**src/rtl/ga_input_vec_builder.sv**
```systemverilog
// ga_input_vec_builder
// Buffers scalar samples x(n) in a small FIFO and shifts them into an M-tap
// delay line. Each SHIFT presents a new masked regressor vector v(n) to the GA
// main FSM, followed by a one-cycle valid strobe and one mandatory gap cycle.
//
// state | meaning
// ------+------------------------------------------------------------
// IDLE  | wait for a queued sample and the GA ready level
// SHIFT | pop FIFO head into tap 0, shift delay line, latch output
// PULSE | o_valid_pls high for exactly this cycle
// GAP   | one idle cycle so the main FSM's registered ready can drop
module ga_input_vec_builder #(
    parameter int DATA_W      = 16,
    parameter int M_MAX       = 8,
    parameter int M_IDX_MAX_W = 3,
    parameter int FIFO_DEPTH  = 4,
    parameter int SIM_DLY     = 1,
    localparam int CHROM_MAX_W = DATA_W * M_MAX,
    localparam int CNT_W       = $clog2(FIFO_DEPTH) + 1
) (
    input  logic                   clk,
    input  logic                   rst,
    input  logic                   i_ga_enable,
    input  logic [M_IDX_MAX_W-1:0] cnfg_m,
    input  logic                   i_x_valid_pls,
    input  logic [DATA_W-1:0]      i_x_n,
    input  logic                   i_ga_ready,
    output logic                   o_valid_pls,
    output logic [CHROM_MAX_W-1:0] o_v_vec_flat_n,
    output logic [CNT_W-1:0]       o_fifo_count,
    output logic                   o_overflow
);

    localparam int PTR_W = $clog2(FIFO_DEPTH);

    localparam logic [1:0] S_IDLE  = 2'd0;
    localparam logic [1:0] S_SHIFT = 2'd1;
    localparam logic [1:0] S_PULSE = 2'd2;
    localparam logic [1:0] S_GAP   = 2'd3;

    // SIM_DLY is kept for parameter compatibility with older netlists; the
    // registers here are zero-delay. The empty block only flags bad values.
    if (FIFO_DEPTH < 2 || (FIFO_DEPTH & (FIFO_DEPTH - 1)) != 0 || SIM_DLY < 0) begin : g_bad_params
    end

    logic [1:0]             state;
    logic [1:0]             state_nxt;
    logic [DATA_W-1:0]      fifo_mem [FIFO_DEPTH];
    logic [PTR_W-1:0]       wr_ptr;
    logic [PTR_W-1:0]       rd_ptr;
    logic [CNT_W-1:0]       count;
    logic                   fifo_full;
    logic                   fifo_empty;
    logic                   pop;
    logic                   push;
    logic                   drop;
    logic                   overflow;
    logic [CHROM_MAX_W-1:0] tap_line;
    logic [CHROM_MAX_W-1:0] tap_line_nxt;
    logic [CHROM_MAX_W-1:0] tap_mask;
    logic [CHROM_MAX_W-1:0] vec_out;

    assign fifo_full  = (count == CNT_W'(FIFO_DEPTH));
    assign fifo_empty = (count == '0);
    assign pop        = (state == S_SHIFT);
    // A full FIFO still accepts a sample when the head leaves in the same cycle.
    assign push       = i_x_valid_pls && (!fifo_full || pop);
    assign drop       = i_x_valid_pls && fifo_full && !pop;

    assign tap_line_nxt = {tap_line[CHROM_MAX_W-DATA_W-1:0], fifo_mem[rd_ptr]};

    // Enable mask: taps above cnfg_m read as zero on the output only.
    always_comb begin
        tap_mask = '0;
        for (int k = 0; k < M_MAX; k++) begin
            if (k <= int'(cnfg_m)) begin
                tap_mask[DATA_W*k +: DATA_W] = {DATA_W{1'b1}};
            end
        end
    end

    // Sequencer next-state; ready is only looked at in IDLE.
    always_comb begin
        state_nxt = state;
        case (state)
            S_IDLE:  if (!fifo_empty && i_ga_ready) state_nxt = S_SHIFT;
            S_SHIFT: state_nxt = S_PULSE;
            S_PULSE: state_nxt = S_GAP;
            S_GAP:   state_nxt = S_IDLE;
            default: state_nxt = S_IDLE;
        endcase
    end

    // FIFO storage; contents need no reset because count gates every read.
    always_ff @(posedge clk) begin
        if (i_ga_enable && push) begin
            fifo_mem[wr_ptr] <= i_x_n;
        end
    end

    // Control state, FIFO pointers, delay line and output vector.
    always_ff @(posedge clk or posedge rst) begin
        if (rst) begin
            state    <= S_IDLE;
            wr_ptr   <= '0;
            rd_ptr   <= '0;
            count    <= '0;
            overflow <= 1'b0;
            tap_line <= '0;
            vec_out  <= '0;
        end else if (!i_ga_enable) begin
            state    <= S_IDLE;
            wr_ptr   <= '0;
            rd_ptr   <= '0;
            count    <= '0;
            overflow <= 1'b0;
            tap_line <= '0;
            vec_out  <= '0;
        end else begin
            state <= state_nxt;
            if (push) begin
                wr_ptr <= wr_ptr + 1'b1;
            end
            if (pop) begin
                rd_ptr   <= rd_ptr + 1'b1;
                tap_line <= tap_line_nxt;
                vec_out  <= tap_line_nxt & tap_mask;
            end
            case ({push, pop})
                2'b10:   count <= count + 1'b1;
                2'b01:   count <= count - 1'b1;
                default: count <= count;
            endcase
            if (drop) begin
                overflow <= 1'b1;
            end
        end
    end

    assign o_valid_pls    = (state == S_PULSE);
    assign o_v_vec_flat_n = vec_out;
    assign o_fifo_count   = count;
    assign o_overflow     = overflow;

endmodule

```
**config.mk**
```make
export PLATFORM = ihp-sg13g2
export DESIGN_NAME = ga_input_vec_builder
export DESIGN_NICKNAME = d
export VERILOG_FILES = /design/src/rtl/ga_input_vec_builder.sv
export SDC_FILE = /design/constraint.sdc
export NUM_CORES = 1
export LEC_CHECK = 0
export BUFFER_PORTS_ARGS = -buffer_cell sg13g2_buf_2
export CAP_MARGIN = 20
export CORE_ASPECT_RATIO = 0.8
export CORE_UTILIZATION = 50
export DETAILED_ROUTE_END_ITERATION = 7
export PLACE_DENSITY = 0.85
export SYNTH_ARGS = -nofsm -noshare
export SYNTH_HDL_FRONTEND = slang
export SYNTH_SLANG_ARGS = --single-unit
```
**constraint.sdc**
```tcl
create_clock -name clk -period 4.43 [get_ports clk]
set_clock_uncertainty 0.05 [all_clocks]
set_input_delay 0.443 -clock clk [delete_from_list [all_inputs] [get_ports clk]]
set_output_delay 0.443 -clock clk [all_outputs]
set_load 0.05 [all_outputs]
```
**ihp-sg13g2_excerpts/config.mk**
```make
# Excerpt of ihp-sg13g2/config.mk
# The design's config.mk overrides what is set with ?=.
export DONT_USE_CELLS += \
sg13g2_lgcp_1 \
sg13g2_sighold \
sg13g2_slgcp_1 \
sg13g2_dfrbp_2
export CORE_MARGIN ?= 17.5
export PLACE_DENSITY ?= 0.65
export MIN_ROUTING_LAYER    ?= Metal2
export MAX_ROUTING_LAYER    ?= Metal5
```
**ihp-sg13g2_excerpts/tech.lef**
```lef
# Excerpt of ihp-sg13g2/lef/sg13g2_tech.lef
LAYER Metal1
  TYPE ROUTING ;
  DIRECTION HORIZONTAL ;
  PITCH 0.42 ;
  WIDTH 0.16 ;
END Metal1
LAYER Metal2
  TYPE ROUTING ;
  DIRECTION VERTICAL ;
  PITCH 0.48 ;
  WIDTH 0.20 ;
END Metal2
LAYER Metal3
  TYPE ROUTING ;
  DIRECTION HORIZONTAL ;
  PITCH 0.42 ;
  WIDTH 0.20 ;
END Metal3
LAYER Metal4
  TYPE ROUTING ;
  DIRECTION VERTICAL ;
  PITCH 0.48 ;
  WIDTH 0.20 ;
END Metal4
LAYER Metal5
  TYPE ROUTING ;
  DIRECTION HORIZONTAL ;
  PITCH 0.42 ;
  WIDTH 0.20 ;
END Metal5
# Excerpt of ihp-sg13g2/lef/sg13g2_stdcell.lef
SITE CoreSite
  CLASS CORE ;
  SIZE 0.48 BY 3.78 ;
END CoreSite
```
**ihp-sg13g2_excerpts/setRC.tcl**
```tcl
# Excerpt of ihp-sg13g2/setRC.tcl
# Resistance in kohm and capacitance in pF, per um of wire. Final timing uses extracted values instead.
set_layer_rc -layer Metal2 -resistance 2.53519E-03 -capacitance 1.69121E-04
set_layer_rc -layer Metal3 -resistance 1.54329E-03 -capacitance 1.82832E-04
set_layer_rc -layer Metal4 -resistance 6.31424E-04 -capacitance 1.66454E-04
set_layer_rc -layer Metal5 -resistance 6.84051E-04 -capacitance 8.57431E-05
set_wire_rc -signal -resistance 2.07259E-03 -capacitance 1.73072E-04
set_wire_rc -clock -resistance 2.48603E-03 -capacitance 1.44812E-04
```
**ihp-sg13g2_excerpts/cells.lib**
```liberty
/* Parts of the Liberty data used for synthesis and timing (excerpt, values as in the source). It
   holds, for a selection of cell families, the type with the most total area after synthesis. It
   also covers part of the worst setup path after layout. Some of that path's arcs have their delay
   table, with only the index points near the path's slews and loads. Further tables are examples,
   with their first few index points only. Everything else is left out. */
/* ihp-sg13g2/lib/sg13g2_stdcell_typ_1p20V_25C.lib */
library (sg13g2_stdcell_typ_1p20V_25C) {
  delay_model : table_lookup;
  capacitive_load_unit (1,pf);
  leakage_power_unit : "1pW";
  time_unit : "1ns";
  voltage_unit : "1V";
  nom_temperature : 25;
  nom_voltage : 1.2;
  operating_conditions (sg13g2_stdcell_typ_1p20V_25C) {
    process : 1;
    temperature : 25;
    voltage : 1.2;
  }
  power_lut_template (POWER_7x7ds1) {
    variable_1 : input_transition_time;
    variable_2 : total_output_net_capacitance;
  }
  lu_table_template (TIMING_DELAY_7x7ds1) {
    variable_1 : input_net_transition;
    variable_2 : total_output_net_capacitance;
  }
  power_lut_template (passive_POWER_7x1ds1) {
    variable_1 : input_transition_time;
  }
  cell (sg13g2_a21oi_1) {
    area : 9.072;
    cell_leakage_power : 114.477;
    pin (Y) {
      direction : "output";
      function : "!((A1*A2)+B1)";
      max_capacitance : 0.3;
      timing () {
        related_pin : "A2";
        timing_sense : negative_unate;
        timing_type : combinational;
        cell_rise (TIMING_DELAY_7x7ds1) {
          index_1 ("0.0186, 0.0966");
          index_2 ("0.001, 0.0234");
          values ( \
            "0.0549455, 0.186451", \
            "0.0831245, 0.219637" \
          );
        }
      }
    }
    pin (A1) {
      direction : "input";
      capacitance : 0.00301392;
      rise_capacitance : 0.00298592;
      fall_capacitance : 0.00304192;
    }
    pin (A2) {
      direction : "input";
      capacitance : 0.00304949;
      rise_capacitance : 0.00309582;
      fall_capacitance : 0.00300316;
    }
    pin (B1) {
      direction : "input";
      capacitance : 0.00287829;
      rise_capacitance : 0.0029488;
      fall_capacitance : 0.00280779;
    }
  }
  cell (sg13g2_buf_1) {
    area : 7.2576;
    pin (X) {
      direction : "output";
      function : "A";
      max_capacitance : 0.3;
      timing () {
        related_pin : "A";
        timing_sense : positive_unate;
        timing_type : combinational;
        cell_rise (TIMING_DELAY_7x7ds1) {
          index_1 ("0.0966, 0.174");
          index_2 ("0.001, 0.0234, 0.039, 0.0648");
          values ( \
            "0.0829743, 0.149228, 0.192875, 0.26469", \
            "0.103788, 0.170779, 0.214343, 0.286279" \
          );
        }
      }
    }
    pin (A) {
      direction : "input";
      capacitance : 0.00226339;
      rise_capacitance : 0.00229273;
      fall_capacitance : 0.00223405;
    }
  }
  cell (sg13g2_dfrbpq_1) {
    area : 48.9888;
    cell_leakage_power : 510.516;
    pin (Q) {
      direction : "output";
      function : "IQ";
      max_capacitance : 0.3;
      timing () {
        related_pin : "CLK";
        timing_sense : non_unate;
        timing_type : rising_edge;
        cell_rise (TIMING_DELAY_7x7ds1) {
          index_1 ("0.0186, 0.0966");
          index_2 ("0.001, 0.0234");
          values ( \
            "0.156312, 0.221556", \
            "0.193883, 0.259702" \
          );
        }
      }
    }
    pin (CLK) {
      direction : "input";
      capacitance : 0.00276968;
      rise_capacitance : 0.00296935;
      fall_capacitance : 0.00253673;
      internal_power () {
        rise_power (passive_POWER_7x1ds1) {
          index_1 ("0.0186, 0.0966");
          values ( \
            "0.0110468, 0.0106605" \
          );
        }
      }
    }
    pin (D) {
      direction : "input";
      capacitance : 0.00141962;
      rise_capacitance : 0.00140953;
      fall_capacitance : 0.00142972;
    }
    pin (RESET_B) {
      direction : "input";
      capacitance : 0.00508666;
      rise_capacitance : 0.00509659;
      fall_capacitance : 0.00507838;
    }
    ff (IQ,IQN) {
      clear : "RESET_B'";
      clocked_on : "CLK";
      next_state : "D";
    }
  }
  cell (sg13g2_mux2_1) {
    area : 18.144;
    cell_leakage_power : 246.339;
    pin (X) {
      direction : "output";
      function : "(!S*A0)+(S*A1)";
      max_capacitance : 0.3;
    }
    pin (A0) {
      direction : "input";
      capacitance : 0.00278055;
      rise_capacitance : 0.00282301;
      fall_capacitance : 0.00273808;
    }
    pin (A1) {
      direction : "input";
      capacitance : 0.00288461;
      rise_capacitance : 0.0029269;
      fall_capacitance : 0.00284232;
    }
    pin (S) {
      direction : "input";
      capacitance : 0.00505031;
      rise_capacitance : 0.00509659;
      fall_capacitance : 0.00500403;
    }
  }
  cell (sg13g2_nand2_1) {
    area : 7.2576;
    cell_leakage_power : 81.2456;
    pin (Y) {
      direction : "output";
      function : "!(A*B)";
      max_capacitance : 0.3;
      timing () {
        related_pin : "B";
        timing_sense : negative_unate;
        timing_type : combinational;
        cell_fall (TIMING_DELAY_7x7ds1) {
          index_1 ("0.0186, 0.0966, 0.174, 0.3294");
          index_2 ("0.001, 0.0234");
          values ( \
            "0.0350609, 0.128175", \
            "0.0596944, 0.16506", \
            "0.0739712, 0.196359", \
            "0.0923331, 0.247586" \
          );
        }
      }
      internal_power () {
        related_pin : "B";
        rise_power (POWER_7x7ds1) {
          index_1 ("0.0186, 0.0966, 0.174");
          index_2 ("0.001, 0.0234");
          values ( \
            "0.00191815, 0.00206323", \
            "0.00176814, 0.00192937", \
            "0.00188254, 0.00186873" \
          );
        }
      }
    }
    pin (A) {
      direction : "input";
      capacitance : 0.00288593;
      rise_capacitance : 0.00292764;
      fall_capacitance : 0.00284422;
    }
    pin (B) {
      direction : "input";
      capacitance : 0.00297812;
      rise_capacitance : 0.00309603;
      fall_capacitance : 0.0028602;
    }
  }
  cell (sg13g2_nand2b_1) {
    area : 9.072;
    pin (Y) {
      direction : "output";
      function : "!(!A_N*B)";
      max_capacitance : 0.3;
      timing () {
        related_pin : "A_N";
        timing_sense : positive_unate;
        timing_type : combinational;
        cell_rise (TIMING_DELAY_7x7ds1) {
          index_1 ("0.0186, 0.0966");
          index_2 ("0.0234, 0.039");
          values ( \
            "0.117563, 0.161084", \
            "0.151485, 0.195193" \
          );
        }
      }
    }
    pin (A_N) {
      direction : "input";
      capacitance : 0.00224218;
      rise_capacitance : 0.0022721;
      fall_capacitance : 0.00221226;
    }
    pin (B) {
      direction : "input";
      capacitance : 0.00302537;
      rise_capacitance : 0.00314371;
      fall_capacitance : 0.00290704;
    }
  }
}
```
# Yosys cells after proc, flatten, opt, wreduce, memory -nomap -nowiden
# Memory sizes are Yosys's and may differ from the RTL's.
# Index checks and enable logic that the tools add are counted.
# word_totals
reg_bits	250
ramBits	64
in_bits	24
out_inout_bits	133
word_cells	66
memories	1
# op_classes
add_sub_neg	4
n_lt_le_gt_ge	7
eq_ne	11
n_mux	24
bitwise_logic	1
n_reduce_logical	11
# memory_table
memory	words	width	rd	rd_clocked_by_memory_dff	write_ports	line	rtl
fifo_mem	4	16	1	0	1	48	logic [DATA_W-1:0] fifo_mem [FIFO_DEPTH];
# op_table
cell	count
128-bit two-way mux	2
112-bit two-way mux	2
128-bit AND	1
16-bit two-way mux	7
3-bit less-or-equal comparator, first input constant	4
2-bit two-way mux	6
2-bit case mux with 4 select lines	1
2-bit == test, second input constant	3
2-bit by 3-bit less-or-equal comparator with 1-bit output, first input constant	2
2-bit by 1-bit inequality test with 1-bit output, second input constant	3
3-bit case mux with 2 select lines	1
1-bit logical AND	5
2-bit by 1-bit adder with 2-bit output, second input constant	2
2-bit by 1-bit == test with 1-bit output, second input constant	2
1-bit two-way mux	4
3-bit by 1-bit adder with 3-bit output, second input constant	1
3-bit == test, second input constant	1
1-bit by 3-bit less-or-equal comparator with 1-bit output, first input constant	1
1-bit logical NOT	3
3-bit logical NOT	1
3-bit two-way mux	1
3-bit by 1-bit inequality test with 1-bit output, second input constant	1
3-bit inequality test, second input constant	1
3-bit by 1-bit subtractor with 3-bit output, second input constant	1
other kinds (2)	2

# Depth between registers and ports, before layout
# logic_depth
depth_word	7
ltp_mapped	8

# Least setup slack after synthesis
# Ideal clock, no wire load.
# synth_timing
path_type	input to register
startpoint	input port i_ga_enable
endpoint	memory fifo_mem[2][10]
setup_time_ns	0.118
arrival_time_ns	1.102
t_required_ns	4.262
setup_slack_ns	3.160
cell_stages	7
n_path_buf	3
path_cell_list	buf_8 -> inv_2 -> nor2_1 -> nand4_1 -> buf_4 -> buf_8 -> mux2_1
# synth_via
elab_chain_len	3
# synth_rtl
element	line	rtl
start, declared	23	input logic i_ga_enable,
1-bit logical AND	96	if (i_ga_enable && push) begin
1-bit two-way mux	96	
1-bit two-way mux (implied by the code)	97	fifo_mem[wr_ptr] <= i_x_n;
end, declared	48	
# No other way between the ends.

# Worst setup path after layout
# layout_timing
startpoint	register state[1]
endpoint	register tap_line[53]
# layout_via
elab_chain_len	2
# layout_rtl
element	line	rtl
start, declared	46	logic [1:0] state;
start signal, assigned	120	state <= state_nxt;
2-bit by 1-bit == test with 1-bit output	65	assign pop = (state == S_SHIFT);
2-bit by 1-bit inequality test with 1-bit output (no line)	--	
end signal, assigned	126	tap_line <= tap_line_nxt;
end, declared	58	logic [CHROM_MAX_W-1:0] tap_line;
# No other way between the ends.
# A chain may end at the register's enable or synchronous reset.

# Cells and area after synthesis, for the excerpt's cell types
# synth_cell_usage
cell_type	count	total_area_um2
dfrbpq_1	298	14598.7
nand2_1	326	2366.0
mux2_1	66	1197.5
a21oi_1	118	1070.5
buf_1	51	370.1
nand2b_1	3	27.2
other types (25)	328	3243.5
all cells	1190	22873.5

# Worst setup path after layout, arc by arc
# With extracted wires. A load is pins plus wire; the timer also models wire resistance, so a delay can differ from the table's value at that load.
# layout_launch
path_type	register to register
launch_clk_at_ns	0.2978
# layout_arcs
cell_type	pins	edge_in_out	wire_delay_in_ns	in_slew_ns	fanout	load_pF	arc_delay_ns
dfrbpq_1	CLK->Q	rise->rise	0.0000	0.0254	4	0.0218	0.2201
nand2b_1	A_N->Y	rise->rise	0.0003	0.0956	7	0.0328	0.1773
buf_1	A->X	rise->rise	0.0003	0.1453	7	0.0285	0.1768
buf_1	A->X	rise->rise	0.0005	0.1225	6	0.0267	0.1654
buf_1	A->X	rise->rise	0.0004	0.1152	8	0.0381	0.1952
buf_1	A->X	rise->rise	0.0007	0.1608	6	0.0248	0.1711
buf_1	A->X	rise->rise	0.0001	0.1080	8	0.0340	0.1816
buf_1	A->X	rise->rise	0.0002	0.1441	6	0.0258	0.1692
nand2_1	B->Y	rise->fall	0.0001	0.1118	1	0.0046	0.0798
a21oi_1	A2->Y	fall->rise	0.0000	0.0469	1	0.0032	0.0783
# layout_path_end
arrival_time_ns	1.9152
t_required_ns	4.5497
setup_slack_ns	2.6345

==> reports/qor.yml <==
status: "finished, final reports clean"
yosysTopAreaCell: "dfrbpq_1"
ctsHtreeMaxLevel: 3
final.period_utilization: 0.405
power.total_uw: 6730
yosysWarnings: 1
core_area_mm2: 0.0451
cts_root_buffer: "buf_8"
numPortBuffers: 156
cts_buffers: 47
clk_latency_ns: 0.30
die_y_um: 226
place.gp.congestion: 0.529
hold_ws_ns: 0.231
path_max_fanout: 8
via_per_inst: 6.07
tightestPinTransition_ns: 0.414
setup_viol: 0
grt_overflow_total: 0
cts_resized: 0
place_area_mm2: 0.0248
max-slew-margin-rel: 0.835
synth.area.top_cells: "dfrbpq_1 64%, nand2_1 10%, mux2_1 5.2%"
end_kind: "register"
grt_pass1_wl_mm: 67.2
syn_avg_cell_area_um2: 19.2
rsz0062_at_grt: "no"
dr.pass1.iters: 5
grt_antenna_before_repair: 0
num-fill-cells: 2229
dpl.hpwl_mm: 33.4
synth_cell_types: 31
initial_core_util: 0.507
cts_setup_buffers: 0
grt_max_degree: 9
die_x_um: 274
synthesis.area_mm2: 0.0229
fmax_mhz: 557
startpoint_type: "register"
final_cell_area_mm2: 0.0269
nets: 1524
postCtsHoldBufs: 0
peakVddDrop_mv: 7.21
final_common_cell: "nand2_1"
ios: 157
worst-setup-path-type: "reg2reg"
tritoncts: "built"
tns_ns: 0
hp-class: "reg2reg"
wirelength_metal2_mm: 23.3
synth_seq_area_share: 0.638
maxSlewViolCount: 0
via_count: 9110
cellPowerDensity_mw_per_mm2: 250
final_cell_mix: "326 x nand2_1, 298 x dfrbpq_1, 156 x buf_2"
cellLeakagePower_uw: 1.31
arrival_ns: 1.92
wl_metal3_mm: 19.2
layout-drive-gt1-share: 0.143
drv_fanout: 0
synth_top_area_frac: 0.638
grt_use_total: 0.0908
syn2layout_area_growth_pct: 17.6
synthCells: 1190
wire_per_inst_um: 29.1
totalWireLength_mm: 43.7
drt-initial-drc-count: 516
tapCellCount: 0
ys_seq_elements: 298
clock_path_buffers: 3
fp.dieArea_mm2: 0.0620
utilization: 0.596
layout_min_cycle_time_ns: 1.80
antenna_cells: 0
first_global_vias: 9424
metal4_length_mm: 1.16
clkSinkCount: 298
rows: 50
drc: 0
antenna_left: 0
clk_pin_slew_ns: 0.03
final-hold-violation-count: 0
cap_violations: 0
cp.required_ns: 4.55
## per-stage QoR
stage,cells,setup WS (ns)
3_3_place_gp,1451,2.58
6_report,1501,2.63
5_1_grt,1501,2.47
2_1_floorplan,1253,1.72
4_1_cts,1501,2.64
3_5_place_dp,1451,2.49
## area by class of cell
type | instances | area [um^2] | share of cell area
inverters | 117 | 640 | 0.0238
tie cells | 64 | 464 | 0.0173
clock buffers | 50 | 2070 | 0.0771
repair buffers | 292 | 2400 | 0.0893
flip-flops and latches | 298 | 14600 | 0.543
multi-input cells | 680 | 6710 | 0.250
## critical path, cell delays in order, from the launching register on
cell	delay [ns]
dfrbpq_1	0.22
nand2b_1	0.18
buf_1	0.18
buf_1	0.17
buf_1	0.20
buf_1	0.17
buf_1	0.18
buf_1	0.17
nand2_1	0.08
a21oi_1	0.08
## sequential cells by signal, summed over array words and instances, names as in the netlist
name	flops
fifo_mem	64
o_fifo_count	3
o_overflow	1
o_v_vec_flat_n	112
rd_ptr	2
state	2
tap_line	112
wr_ptr	2
## routing by layer
metal   global-route usage  share of wire
Metal2               0.228           0.53
Metal3               0.142           0.44
Metal4             0.00210          0.026
Metal5                   0              0
## logic make-up (layout without fill, tap and decap cells)
kind of cell	after synthesis	count (layout)	synth area share
simple gates	359	359	0.118
flops	298	298	0.638
compound gates	236	236	0.0950
buf+inv	211	459	0.0680
mux	82	82	0.0790
xor+xnor	3	3	0.00190
other cells	1	64	0.000317
## path summary, 6_finish.rpt
path	from	depth (start not counted)	slack, ns	to
max reg2reg	state[1]	9	2.63	tap_line[53]
min in group asynchronous	rst	2	0.34	tap_line[108]
min reg2reg	o_v_vec_flat_n[42]	2	0.23	o_v_vec_flat_n[42]
max	state[1]	9	2.63	tap_line[53]
max in group asynchronous	rst	7	2.82	o_v_vec_flat_n[33]
min	o_v_vec_flat_n[42]	2	0.23	o_v_vec_flat_n[42]
## synthesized netlist by cell type
cell type  count
nand2_1      326
dfrbpq_1     298
a21oi_1      118
inv_1        116
o21ai_1      101
mux2_1        66
buf_1         51
buf_2         26
a22oi_1       16
mux4_1        16
buf_4         10
buf_8          7
nand3_1        5
nand4_1        5
nor2_1         5
nand2_2        3
nand2b_1       3
nor2_2         2
nor2b_1        2
or2_1          2
xor2_1         2
a21o_1         1
and2_1         1
and3_1         1
and3_2         1
inv_2          1
nor2b_2        1
nor3_1         1
or3_1          1
tiehi          1
xnor2_1        1
## report_power, final
group | total (uW) | switching, uW | internal [uW]
logic | 473 | 267 | 206
registers | 4000 | 87.2 | 3910
clock network | 2260 | 769 | 1490
total | 6730 | 1120 | 5600
No activity file was read; power rests on OpenSTA's default activity.
